--- config.mk ---
export PLATFORM = ihp-sg13g2
export DESIGN_NAME = snake_mover
export DESIGN_NICKNAME = d
export VERILOG_FILES = /design/src/rtl/snake_mover.sv
export SDC_FILE = /design/constraint.sdc
export NUM_CORES = 1
export LEC_CHECK = 0
export ABC_AREA = 0
export BUFFER_PORTS_ARGS = -buffer_cell sg13g2_buf_2
export CAP_MARGIN = 20
export CORE_MARGIN = 20
export CORE_UTILIZATION = 55
export DETAILED_ROUTE_END_ITERATION = 10
export PLACE_DENSITY = 0.78
export SYNTH_ARGS = -nofsm -noshare
export SYNTH_HDL_FRONTEND = slang
export SYNTH_SLANG_ARGS = --single-unit
--- constraint.sdc ---
create_clock -name clk -period 2.4 [get_ports clk]
set_input_delay 0.48 -clock clk [delete_from_list [all_inputs] [get_ports clk]]
set_output_delay 0.48 -clock clk [all_outputs]
set_load 0.05 [all_outputs]
--- src/rtl/snake_mover.sv ---
// snake_mover: snake game logic feeding the renderer.
// Holds four segment coordinates on a 64x64 cell grid. Each frame tick
// advances the snake one cell in the selected direction. Wall and self
// collisions are detected, and the block sequences idle, run and game-over.
//
// Ports
//   clk                  system clock (posedge)
//   rst_n                asynchronous active-low reset (reloads start image)
//   tick                 one-cycle frame-step strobe
//   btn_up/down/left/right  debounced direction levels (up > down > left > right)
//   pause                freezes stepping while running
//   Px1..Px4, Py1..Py4   segment coordinates, 1 = head, 4 = tail
//   AllBlack             high while in game-over (screen blanked)
//   alive                high while running
//
// Build option
//   SNAKE_WRAP_EN        when defined, the grid edges wrap and only self
//                        collision ends the game. When undefined, stepping off
//                        any edge is lethal.
//
// state  | meaning
// -------+----------------------------------------------------------
// S_IDLE | start image shown, waiting for any button
// S_RUN  | stepping one cell per unpaused tick
// S_DEAD | frozen and blanked; leaves after DEAD_TICKS ticks

module snake_mover #(
    parameter int unsigned START_X    = 32,
    parameter int unsigned START_Y    = 32,
    parameter int unsigned DEAD_TICKS = 8
) (
    input  logic       clk,
    input  logic       rst_n,
    input  logic       tick,
    input  logic       btn_up,
    input  logic       btn_down,
    input  logic       btn_left,
    input  logic       btn_right,
    input  logic       pause,
    output logic [5:0] Px1,
    output logic [5:0] Px2,
    output logic [5:0] Px3,
    output logic [5:0] Px4,
    output logic [5:0] Py1,
    output logic [5:0] Py2,
    output logic [5:0] Py3,
    output logic [5:0] Py4,
    output logic       AllBlack,
    output logic       alive
);

    typedef enum logic [1:0] {S_IDLE, S_RUN, S_DEAD} state_t;
    typedef enum logic [1:0] {DIR_UP, DIR_DOWN, DIR_LEFT, DIR_RIGHT} dir_t;

    localparam int CNT_W = (DEAD_TICKS > 1) ? $clog2(DEAD_TICKS) : 1;
    localparam logic [CNT_W-1:0] CNT_LAST = CNT_W'(DEAD_TICKS - 1);

    localparam logic [5:0] SX = START_X[5:0];
    localparam logic [5:0] SY = START_Y[5:0];
    // Index 0 is the head; the body trails to the left of the head.
    localparam logic [3:0][5:0] INIT_X = {SX - 6'd3, SX - 6'd2, SX - 6'd1, SX};
    localparam logic [3:0][5:0] INIT_Y = {SY, SY, SY, SY};

    state_t           state_q, state_d;
    dir_t             cur_dir_q, cur_dir_d;
    dir_t             next_dir_q, next_dir_d;
    logic [3:0][5:0]  xs_q, xs_d;
    logic [3:0][5:0]  ys_q, ys_d;
    logic [CNT_W-1:0] cnt_q, cnt_d;

    logic       press_vld;
    dir_t       press_dir;
    dir_t       ref_dir;
    logic [5:0] cand_x, cand_y;
    logic       self_hit, collide, step_go, step_ok;

    function automatic dir_t reverse_dir(input dir_t d);
        case (d)
            DIR_UP:   return DIR_DOWN;
            DIR_DOWN: return DIR_UP;
            DIR_LEFT: return DIR_RIGHT;
            default:  return DIR_LEFT;
        endcase
    endfunction

    always_comb begin
        press_vld = btn_up | btn_down | btn_left | btn_right;
        if (btn_up)        press_dir = DIR_UP;
        else if (btn_down) press_dir = DIR_DOWN;
        else if (btn_left) press_dir = DIR_LEFT;
        else               press_dir = DIR_RIGHT;
    end

    always_comb begin
        cand_x = xs_q[0];
        cand_y = ys_q[0];
        case (next_dir_q)
            DIR_UP:   cand_y = ys_q[0] - 6'd1;
            DIR_DOWN: cand_y = ys_q[0] + 6'd1;
            DIR_LEFT: cand_x = xs_q[0] - 6'd1;
            default:  cand_x = xs_q[0] + 6'd1;
        endcase
    end

    // The tail cell is vacated by the same step, so only seg2/seg3 count.
    assign self_hit = ((cand_x == xs_q[1]) && (cand_y == ys_q[1])) ||
                      ((cand_x == xs_q[2]) && (cand_y == ys_q[2]));

`ifdef SNAKE_WRAP_EN
    assign collide = self_hit;
`else
    logic wall_hit;
    always_comb begin
        wall_hit = 1'b0;
        case (next_dir_q)
            DIR_UP:   wall_hit = (ys_q[0] == 6'd0);
            DIR_DOWN: wall_hit = (ys_q[0] == 6'd63);
            DIR_LEFT: wall_hit = (xs_q[0] == 6'd0);
            default:  wall_hit = (xs_q[0] == 6'd63);
        endcase
    end
    assign collide = self_hit | wall_hit;
`endif

    assign step_go = (state_q == S_RUN) && tick && !pause;
    assign step_ok = step_go && !collide;
    // On a stepping cycle the pending direction becomes current, so a press
    // is checked against the direction the snake is about to travel.
    assign ref_dir = step_ok ? next_dir_q : cur_dir_q;

    always_comb begin
        state_d    = state_q;
        cur_dir_d  = cur_dir_q;
        next_dir_d = next_dir_q;
        xs_d       = xs_q;
        ys_d       = ys_q;
        cnt_d      = cnt_q;

        if (press_vld && (press_dir != reverse_dir(ref_dir))) begin
            next_dir_d = press_dir;
        end

        case (state_q)
            S_IDLE: begin
                if (press_vld) state_d = S_RUN;
            end
            S_RUN: begin
                if (step_go) begin
                    if (collide) begin
                        state_d = S_DEAD;
                        cnt_d   = '0;
                    end else begin
                        xs_d      = {xs_q[2:0], cand_x};
                        ys_d      = {ys_q[2:0], cand_y};
                        cur_dir_d = next_dir_q;
                    end
                end
            end
            S_DEAD: begin
                if (tick) begin
                    if (cnt_q == CNT_LAST) begin
                        state_d    = S_IDLE;
                        xs_d       = INIT_X;
                        ys_d       = INIT_Y;
                        cur_dir_d  = DIR_RIGHT;
                        next_dir_d = DIR_RIGHT;
                        cnt_d      = '0;
                    end else begin
                        cnt_d = cnt_q + 1'b1;
                    end
                end
            end
            default: state_d = S_IDLE;
        endcase
    end

    always_ff @(posedge clk or negedge rst_n) begin
        if (!rst_n) begin
            state_q    <= S_IDLE;
            cur_dir_q  <= DIR_RIGHT;
            next_dir_q <= DIR_RIGHT;
            xs_q       <= INIT_X;
            ys_q       <= INIT_Y;
            cnt_q      <= '0;
        end else begin
            state_q    <= state_d;
            cur_dir_q  <= cur_dir_d;
            next_dir_q <= next_dir_d;
            xs_q       <= xs_d;
            ys_q       <= ys_d;
            cnt_q      <= cnt_d;
        end
    end

    assign Px1 = xs_q[0];
    assign Px2 = xs_q[1];
    assign Px3 = xs_q[2];
    assign Px4 = xs_q[3];
    assign Py1 = ys_q[0];
    assign Py2 = ys_q[1];
    assign Py3 = ys_q[2];
    assign Py4 = ys_q[3];
    assign AllBlack = (state_q == S_DEAD);
    assign alive    = (state_q == S_RUN);

endmodule

--- ihp-sg13g2_excerpts/config.mk ---
# From ihp-sg13g2/config.mk (excerpt)
# The design's config.mk overrides what is set with ?=.
export DONT_USE_CELLS += \
sg13g2_lgcp_1 \
sg13g2_sighold \
sg13g2_slgcp_1 \
sg13g2_dfrbp_2
export IO_PLACER_V ?= Metal2
export IO_PLACER_H ?= Metal3
export CORE_MARGIN ?= 17.5
export PLACE_DENSITY ?= 0.65
export MIN_ROUTING_LAYER    ?= Metal2
export MAX_ROUTING_LAYER    ?= Metal5
--- ihp-sg13g2_excerpts/tech.lef ---
# From ihp-sg13g2/lef/sg13g2_tech.lef (excerpt)
LAYER Metal2
  TYPE ROUTING ;
  DIRECTION VERTICAL ;
  PITCH 0.48 ;
  WIDTH 0.20 ;
END Metal2
LAYER Metal3
  TYPE ROUTING ;
  DIRECTION HORIZONTAL ;
  PITCH 0.42 ;
  WIDTH 0.20 ;
END Metal3
LAYER Metal4
  TYPE ROUTING ;
  DIRECTION VERTICAL ;
  PITCH 0.48 ;
  WIDTH 0.20 ;
END Metal4
LAYER Metal5
  TYPE ROUTING ;
  DIRECTION HORIZONTAL ;
  PITCH 0.42 ;
  WIDTH 0.20 ;
END Metal5
# From ihp-sg13g2/lef/sg13g2_stdcell.lef (excerpt)
SITE CoreSite
  CLASS CORE ;
  SIZE 0.48 BY 3.78 ;
END CoreSite
--- ihp-sg13g2_excerpts/setRC.tcl ---
# From ihp-sg13g2/setRC.tcl (excerpt)
# Resistance in kohm and capacitance in pF, per um of wire. Final timing uses extracted values instead.
set_layer_rc -layer Metal2 -resistance 2.53519E-03 -capacitance 1.69121E-04
set_layer_rc -layer Metal3 -resistance 1.54329E-03 -capacitance 1.82832E-04
set_layer_rc -layer Metal4 -resistance 6.31424E-04 -capacitance 1.66454E-04
set_layer_rc -layer Metal5 -resistance 6.84051E-04 -capacitance 8.57431E-05
set_wire_rc -signal -resistance 2.07259E-03 -capacitance 1.73072E-04
set_wire_rc -clock -resistance 2.48603E-03 -capacitance 1.44812E-04
--- ihp-sg13g2_excerpts/cells.lib ---
/* Parts of the Liberty data used for synthesis and timing (excerpt, values as in the source).
   Cells: for some kinds of gate, the type with the most instances after synthesis. Some cells of
   the worst setup path after layout are included. Some of that path's arcs have their delay table,
   in full. Where several tables fit an arc's edges, the slowest sets its delay; tables that set no
   delay on this path are left out. The other tables are samples, cut to their first index points.
   Other cells, attributes and tables are omitted. */
/* ihp-sg13g2/lib/sg13g2_stdcell_typ_1p20V_25C.lib */
library (sg13g2_stdcell_typ_1p20V_25C) {
  delay_model : table_lookup;
  capacitive_load_unit (1,pf);
  leakage_power_unit : "1pW";
  time_unit : "1ns";
  voltage_unit : "1V";
  nom_temperature : 25;
  nom_voltage : 1.2;
  operating_conditions (sg13g2_stdcell_typ_1p20V_25C) {
    process : 1;
    temperature : 25;
    voltage : 1.2;
  }
  power_lut_template (POWER_7x7ds1) {
    variable_1 : input_transition_time;
    variable_2 : total_output_net_capacitance;
  }
  lu_table_template (TIMING_DELAY_7x7ds1) {
    variable_1 : input_net_transition;
    variable_2 : total_output_net_capacitance;
  }
  power_lut_template (passive_POWER_7x1ds1) {
    variable_1 : input_transition_time;
  }
  cell (sg13g2_a221oi_1) {
    area : 14.5152;
    pin (Y) {
      direction : "output";
      function : "!((A1*A2)+(B1*B2)+C1)";
      timing () {
        related_pin : "A2";
        timing_sense : negative_unate;
        timing_type : combinational;
        when : "(A1 * B1 * !B2 * !C1)";
        cell_rise (TIMING_DELAY_7x7ds1) {
          index_1 ("0.0186, 0.0966, 0.174, 0.3294, 0.6408, 1.263, 2.5074");
          index_2 ("0.001, 0.0234, 0.039, 0.0648, 0.108, 0.18, 0.3");
          values ( \
            "0.118621, 0.318279, 0.455509, 0.682144, 1.06126, 1.69295, 2.74547", \
            "0.148888, 0.349803, 0.48724, 0.714417, 1.09371, 1.72585, 2.77782", \
            "0.16945, 0.373222, 0.510878, 0.738071, 1.11769, 1.74922, 2.80309", \
            "0.200227, 0.415539, 0.554807, 0.782205, 1.16219, 1.79458, 2.84683", \
            "0.241427, 0.486626, 0.633852, 0.867223, 1.24912, 1.88153, 2.93511", \
            "0.2868, 0.592015, 0.759565, 1.01333, 1.41199, 2.05194, 3.10514", \
            "0.339234, 0.742133, 0.949066, 1.24206, 1.68704, 2.36914, 3.44898" \
          );
        }
      }
    }
    pin (A1) {
      direction : "input";
      capacitance : 0.00296655;
    }
    pin (A2) {
      direction : "input";
      capacitance : 0.00300247;
    }
    pin (B1) {
      direction : "input";
      capacitance : 0.00292453;
    }
    pin (B2) {
      direction : "input";
      capacitance : 0.00302059;
    }
    pin (C1) {
      direction : "input";
      capacitance : 0.0028559;
    }
  }
  cell (sg13g2_dfrbpq_1) {
    area : 48.9888;
    cell_leakage_power : 510.516;
    pin (Q) {
      direction : "output";
      function : "IQ";
    }
    pin (CLK) {
      direction : "input";
      capacitance : 0.00276968;
      internal_power () {
        rise_power (passive_POWER_7x1ds1) {
          index_1 ("0.0186, 0.0966");
          values ( \
            "0.0110468, 0.0106605" \
          );
        }
      }
    }
    pin (D) {
      direction : "input";
      capacitance : 0.00141962;
    }
    pin (RESET_B) {
      direction : "input";
      capacitance : 0.00508666;
    }
    ff (IQ,IQN) {
      clear : "RESET_B'";
      clocked_on : "CLK";
      next_state : "D";
    }
  }
  cell (sg13g2_inv_1) {
    area : 5.4432;
    cell_leakage_power : 63.0032;
    pin (Y) {
      direction : "output";
      function : "!(A)";
    }
    pin (A) {
      direction : "input";
      capacitance : 0.00286745;
    }
  }
  cell (sg13g2_mux2_1) {
    area : 18.144;
    pin (X) {
      direction : "output";
      function : "(!S*A0)+(S*A1)";
      timing () {
        related_pin : "S";
        timing_sense : negative_unate;
        timing_type : combinational;
        when : "(A0 * !A1)";
        cell_fall (TIMING_DELAY_7x7ds1) {
          index_1 ("0.0186, 0.0966, 0.174, 0.3294, 0.6408, 1.263, 2.5074");
          index_2 ("0.001, 0.0234, 0.039, 0.0648, 0.108, 0.18, 0.3");
          values ( \
            "0.138607, 0.204684, 0.240811, 0.299048, 0.395457, 0.555442, 0.821987", \
            "0.171992, 0.237997, 0.274246, 0.332492, 0.428918, 0.58914, 0.855724", \
            "0.193266, 0.259153, 0.295551, 0.353757, 0.450214, 0.610351, 0.876965", \
            "0.223782, 0.289763, 0.326061, 0.384371, 0.480781, 0.640974, 0.90745", \
            "0.268417, 0.334422, 0.370815, 0.429111, 0.525507, 0.685743, 0.952196", \
            "0.330238, 0.396961, 0.433315, 0.491585, 0.588106, 0.748273, 1.01484", \
            "0.412935, 0.481315, 0.517845, 0.576458, 0.672935, 0.833431, 1.0999" \
          );
        }
      }
    }
    pin (A0) {
      direction : "input";
      capacitance : 0.00278055;
    }
    pin (A1) {
      direction : "input";
      capacitance : 0.00288461;
    }
    pin (S) {
      direction : "input";
      capacitance : 0.00505031;
    }
  }
  cell (sg13g2_nand2_1) {
    area : 7.2576;
    cell_leakage_power : 81.2456;
    pin (Y) {
      direction : "output";
      function : "!(A*B)";
    }
    pin (A) {
      direction : "input";
      capacitance : 0.00288593;
    }
    pin (B) {
      direction : "input";
      capacitance : 0.00297812;
    }
  }
  cell (sg13g2_nand3_1) {
    area : 9.072;
    pin (Y) {
      direction : "output";
      function : "!(A*B*C)";
      timing () {
        related_pin : "B";
        timing_sense : negative_unate;
        timing_type : combinational;
        cell_rise (TIMING_DELAY_7x7ds1) {
          index_1 ("0.0186, 0.0966, 0.174, 0.3294, 0.6408, 1.263, 2.5074");
          index_2 ("0.001, 0.0234, 0.039, 0.0648, 0.108, 0.18, 0.3");
          values ( \
            "0.0295372, 0.0930953, 0.136422, 0.208544, 0.327595, 0.527243, 0.85908", \
            "0.057047, 0.136423, 0.18092, 0.252667, 0.372284, 0.571684, 0.903882", \
            "0.0721303, 0.171405, 0.220565, 0.294749, 0.414805, 0.614123, 0.946171", \
            "0.0919035, 0.226326, 0.287454, 0.373062, 0.500542, 0.702267, 1.03455", \
            "0.116275, 0.306293, 0.388494, 0.499949, 0.652717, 0.873069, 1.21365", \
            "0.142293, 0.409546, 0.527117, 0.676919, 0.880621, 1.15463, 1.53984", \
            "0.164137, 0.535143, 0.703779, 0.922972, 1.20536, 1.57533, 2.06682" \
          );
        }
      }
    }
    pin (A) {
      direction : "input";
      capacitance : 0.00287977;
    }
    pin (B) {
      direction : "input";
      capacitance : 0.00300949;
    }
    pin (C) {
      direction : "input";
      capacitance : 0.00297917;
    }
  }
  cell (sg13g2_nor2_1) {
    area : 7.2576;
    cell_leakage_power : 82.9235;
    pin (Y) {
      direction : "output";
      function : "!(A+B)";
    }
    pin (A) {
      direction : "input";
      capacitance : 0.00304068;
    }
    pin (B) {
      direction : "input";
      capacitance : 0.00291906;
    }
  }
  cell (sg13g2_o21ai_1) {
    area : 9.072;
    cell_leakage_power : 126.64;
    pin (Y) {
      direction : "output";
      function : "!((A1+A2)*B1)";
      internal_power () {
        related_pin : "B1";
        rise_power (POWER_7x7ds1) {
          index_1 ("0.0186, 0.0966, 0.174");
          index_2 ("0.001, 0.0234, 0.039");
          values ( \
            "0.00172614, 0.00224959, 0.00224182", \
            "0.00156982, 0.00200902, 0.00204874", \
            "0.00172095, 0.00186158, 0.00200056" \
          );
        }
      }
    }
    pin (A1) {
      direction : "input";
      capacitance : 0.00337155;
    }
    pin (A2) {
      direction : "input";
      capacitance : 0.0033406;
    }
    pin (B1) {
      direction : "input";
      capacitance : 0.00320963;
    }
  }
}
The excerpt's cells in the synthesized netlist:

Cells by type
* nand2_1: number 71, area 515.3 sq um
* o21ai_1: number 64, area 580.6 sq um
* dfrbpq_1: number 57, area 2792.4 sq um
* inv_1: number 34, area 185.1 sq um
* nor2_1: number 24, area 174.2 sq um
* nand3_1: number 23, area 208.7 sq um
* a221oi_1: number 6, area 87.1 sq um
* mux2_1: number 4, area 72.6 sq um
* types not in the excerpt (23): number 198, area 2284.1 sq um
* all cells: number 481, area 6899.9 sq um

Worst setup path after layout, arc by arc:

Extracted parasitics: loads include the wires, and delays are computed at the effective capacitance, not at the whole load.

* path kind: reg2reg
* launch clock arrival: 0.3320 ns

Arcs
* dfrbpq_1: pins CLK -> Q, transitions rise -> fall, input wire delay 0.0000 ns, slew at the input 0.0323 ns, load capacitance 0.0429 pF, arc delay 0.2581 ns, output arrival 0.5901 ns
* buf_2: pins A -> X, transitions fall -> fall, input wire delay 0.0003 ns, slew at the input 0.1364 ns, load capacitance 0.0274 pF, arc delay 0.1461 ns, output arrival 0.7365 ns
* inv_1: pins A -> Y, transitions fall -> rise, input wire delay 0.0003 ns, slew at the input 0.0563 ns, load capacitance 0.0357 pF, arc delay 0.1398 ns, output arrival 0.8766 ns
* a22oi_1: pins A2 -> Y, transitions rise -> fall, input wire delay 0.0002 ns, slew at the input 0.1507 ns, load capacitance 0.0181 pF, arc delay 0.1770 ns, output arrival 1.0539 ns
* buf_1: pins A -> X, transitions fall -> fall, input wire delay 0.0003 ns, slew at the input 0.1359 ns, load capacitance 0.0076 pF, arc delay 0.1125 ns, output arrival 1.1666 ns
* or3_1: pins B -> X, transitions fall -> fall, input wire delay 0.0000 ns, slew at the input 0.0358 ns, load capacitance 0.0048 pF, arc delay 0.1472 ns, output arrival 1.3138 ns
* a221oi_1: pins A2 -> Y, transitions fall -> rise, input wire delay 0.0000 ns, slew at the input 0.0392 ns, load capacitance 0.0043 pF, arc delay 0.1559 ns, output arrival 1.4697 ns
* and4_1: pins B -> X, transitions rise -> rise, input wire delay 0.0000 ns, slew at the input 0.1232 ns, load capacitance 0.0172 pF, arc delay 0.2258 ns, output arrival 1.6956 ns
* a21oi_1: pins A2 -> Y, transitions rise -> fall, input wire delay 0.0004 ns, slew at the input 0.0934 ns, load capacitance 0.0174 pF, arc delay 0.1461 ns, output arrival 1.8421 ns
* buf_1: pins A -> X, transitions fall -> fall, input wire delay 0.0003 ns, slew at the input 0.1196 ns, load capacitance 0.0381 pF, arc delay 0.1811 ns, output arrival 2.0234 ns
* buf_1: pins A -> X, transitions fall -> fall, input wire delay 0.0002 ns, slew at the input 0.1235 ns, load capacitance 0.0353 pF, arc delay 0.1759 ns, output arrival 2.1995 ns
* nand3_1: pins B -> Y, transitions fall -> rise, input wire delay 0.0004 ns, slew at the input 0.1150 ns, load capacitance 0.0101 pF, arc delay 0.0947 ns, output arrival 2.2946 ns
* mux2_1: pins S -> X, transitions rise -> fall, input wire delay 0.0002 ns, slew at the input 0.0716 ns, load capacitance 0.0039 pF, arc delay 0.1697 ns, output arrival 2.4645 ns
* nor2_1: pins B -> Y, transitions fall -> rise, input wire delay 0.0000 ns, slew at the input 0.0386 ns, load capacitance 0.0022 pF, arc delay 0.0485 ns, output arrival 2.5130 ns

* arrival time: 2.5130 ns
* data required time: 2.6078 ns
* path slack: 0.0948 ns

==> flow_summary_export.csv <==
group,metric,value,unit
outcome,status,"finished with violations",
outcome,violations,"max-fanout violations",
synth,synthDominantCellAreaShare,40.5,%
clocking,clock_latency,0.33,ns
layout,layout-drive-gt1-share,16.0,%
layout,diodes,0,
layout,fin_area,7940,sq um
detailed_routing,routed-wl-metal4,1150,um
detailed_routing,wl_per_cell,26.8,um
detailed_routing,drtIter0Drc,273,
place,dpl.hpwl,11800,um
synth,synthTopCellsByCount,"71 x nand2_1, 64 x o21ai_1, 57 x dfrbpq_1",
power_and_ir_drop,leakagePower,287,nW
worst_setup_path,crit_path_start_kind,"register",
synth,synthCells,481,
layout,final_util,67.0,%
floorplanning,core.rowCount,28,
worst_setup_path,end_kind,"register",
sta,setup_ws,0.0948,ns
power_and_ir_drop,p_per_area,702,nW/um^2
place,post-place-cells,550,
detailed_routing,vias,3826,
grt,grt-ovfl-total,0,
worst_setup_path,cp.required,2.61,ns
worst_setup_path,slowest_stage,"dfrbpq_1",
sta,slew_headroom,86.7,%
layout,fillers,634,
synth,synth_area_per_cell,14.3,sq um
grt,grt_antenna_before_repair,0,
synth,yosys_most_used_dff,"dfrbpq_1",
synth,synth_seq_cells,57,
worst_setup_path,cp_common_cell,"buf_1",
worst_hold_path,hp-class,"reg2reg",
synth,yosys-top-cells-area,"dfrbpq_1 40%, o21ai_1 8.4%, nand2_1 7.5%",
clocking,clk_pin_slew,0.03,ns
power_and_ir_drop,peakVddDrop,8390,uV
grt,grt_pass1_wl,23900,um
worst_setup_path,crit_arrival,2.51,ns
detailed_routing,drtPass1Iterations,4,
synth,yosys_warnings,1,
floorplanning,tap_cells,0,
clocking,h-tree-depth,4,
floorplanning,die_area,23100,sq um
clocking,cts_buffer_depth,2,
grt,grt_start_max_net_pins,17,
place,dp_slack,0.0871,ns
floorplanning,core_area,11800,sq um
worst_setup_path,cp_cell_sequence,"buf_2, inv_1, a22oi_1, buf_1, or3_1, a221oi_1, and4_1, a21oi_1, buf_1, buf_1, nand3_1, mux2_1, nor2_1",
detailed_routing,drtAntennaViolNets,0,
grt,grt_use_total,9.06,%
sta,hold_violations,0,
floorplanning,die_h,152,um
grt,grt_pass1_vias,3600,
synth,yosysMostFrequentCell,"nand2_1",
worst_setup_path,worstSetupPathType,"reg2reg",
worst_setup_path,worst_path_largest_cell_delay,0.26,ns
floorplanning,die_w,152,um
synth,syn_nets,489,
layout,fin_nets,585,
layout,instances_no_fill,582,
detailed_routing,viasPerCell,6.57,
worst_setup_path,cp_max_fo,7,
sta,period_share,96.1,%
place,place_area,7420,sq um
sta,clock.fmax,434,MHz
floorplanning,start_util,58.3,%
job,maxCapViolCount,0,
sta,drv_fanout,1,
worst_setup_path,crit_buf_inv,5,
detailed_routing,finalWirelength,15600,um
clocking,cts_sinks,57,
synth,synth_top_area_cell,"dfrbpq_1",
place,place_congestion,0.539,
sta,tightest_slew,0.333,ns
sta,tns,0,ns
clocking,cts_tree,"done",
place,io_buffers,57,
sta,setup_viol,0,
clocking,clockRootBuffer,"buf_4",
floorplanning,io_pins,58,
synth,synth-seq-area-share,40.5,%
sta,maxSlewViolCount,0,
clocking,cts_buffers,17,
sta,final.min_clock_period,2.31,ns
worst_setup_path,path_delay_family,"buffers and inverters",
synth,ys_types,31,
sta,skew,0.00615,ns
detailed_routing,drc_errors,0,
layout,areaGrowthSynthToFinish,15.0,%
detailed_routing,wl_metal2,7820,um
synth,syn_area,6900,sq um
detailed_routing,metal3WireLength,6590,um
[registers in the layout, summed over array words and instances (netlist names)]
register and cells:
Px1 6, Px2 6, Px3 6, Px4 6, Py1 6, Py2 6
Py3 6, Py4 6, cnt_q 3, cur_dir_q 2, next_dir_q 2, state_q 2
[logic make-up (layout without fill, tap and decap cells)]
kind of cell,after synthesis,after routing,synth area share (%)
AND/OR/NAND/NOR,199,199,25.5
AO/OA/AOI/OAI,117,117,17.2
buffers and inverters,75,176,9.70
flip-flops,57,57,40.5
XOR/XNOR,29,29,6.10
multiplexers,4,4,1.05
[cell usage in the layout (no fill, tap or decap), drive strengths merged]
cell type  instances
buf              135
nor3              19
xnor2             19
a21oi             19
a22oi              7
nor2              24
and3               4
nand3b             3
nand4             10
and4               4
inv               41
or4                2
and2               6
nand2b            11
dfrbpq            57
a221oi             6
xor2              10
nor4               4
o21ai             64
nand3             23
mux2               4
nand2             71
a21o              21
or3                9
nor2b              7
or2                2
[per-layer routing]
metal	GRT usage, %	part of all wire, %
Metal4	0.157	7.4
Metal3	13.4	42
Metal5	0	0.20
Metal2	24.0	50
[through the flow]
step / hold WS (ns) / total power [mW]
final: 0.271 / 5.57
after global routing: 0.302 / 5.85
after CTS: 0.271 / 5.55
after detailed placement: 0.260 / 4.71
after global placement: 0.252 / 4.64
after floorplan: 0.245 / 4.04
[timing repair]
item / in CTS / in global routing
resized for setup: 0 / 5
setup endpoints to repair: 0 / 45
setup buffers: 0 / 8
hold buffers: 0 / 0
[where the power goes]
group / internal [mW] / total, mW / switching [mW]
Clock: 0.510 / 0.811 / 0.301
Combinational: 0.890 / 2.55 / 1.66
Sequential: 1.88 / 2.21 / 0.331
Total: 3.28 / 5.57 / 2.30
[cell type report]
class	instances	area, sq um	area share, %
Timing Repair Buffer	118	1090	13.7
Inverter	34	185	2.33
Clock inverter	7	38.1	0.480
Sequential cell	57	2790	35.2
Clock buffer	17	392	4.94
Multi-Input combinational cell	349	3440	43.4
[final timing paths]
| kind | cells after the start | start | slack [ns] | to |
|---|---|---|---|---|
| min in group asynchronous | 1 | rst_n | 0.39 | Px4[1] |
| worst max register to register | 13 | next_dir_q[0] | 0.09 | Py1[4] |
| worst min-delay path | 1 | state_q[1] | 0.27 | state_q[0] |
| max in group asynchronous | 3 | rst_n | 1.42 | Px1[4] |
| worst max-delay path | 13 | next_dir_q[0] | 0.09 | Py1[4] |
| worst min register to register | 1 | state_q[1] | 0.27 | state_q[0] |
Note: power is estimated with default switching activity, not from simulation.
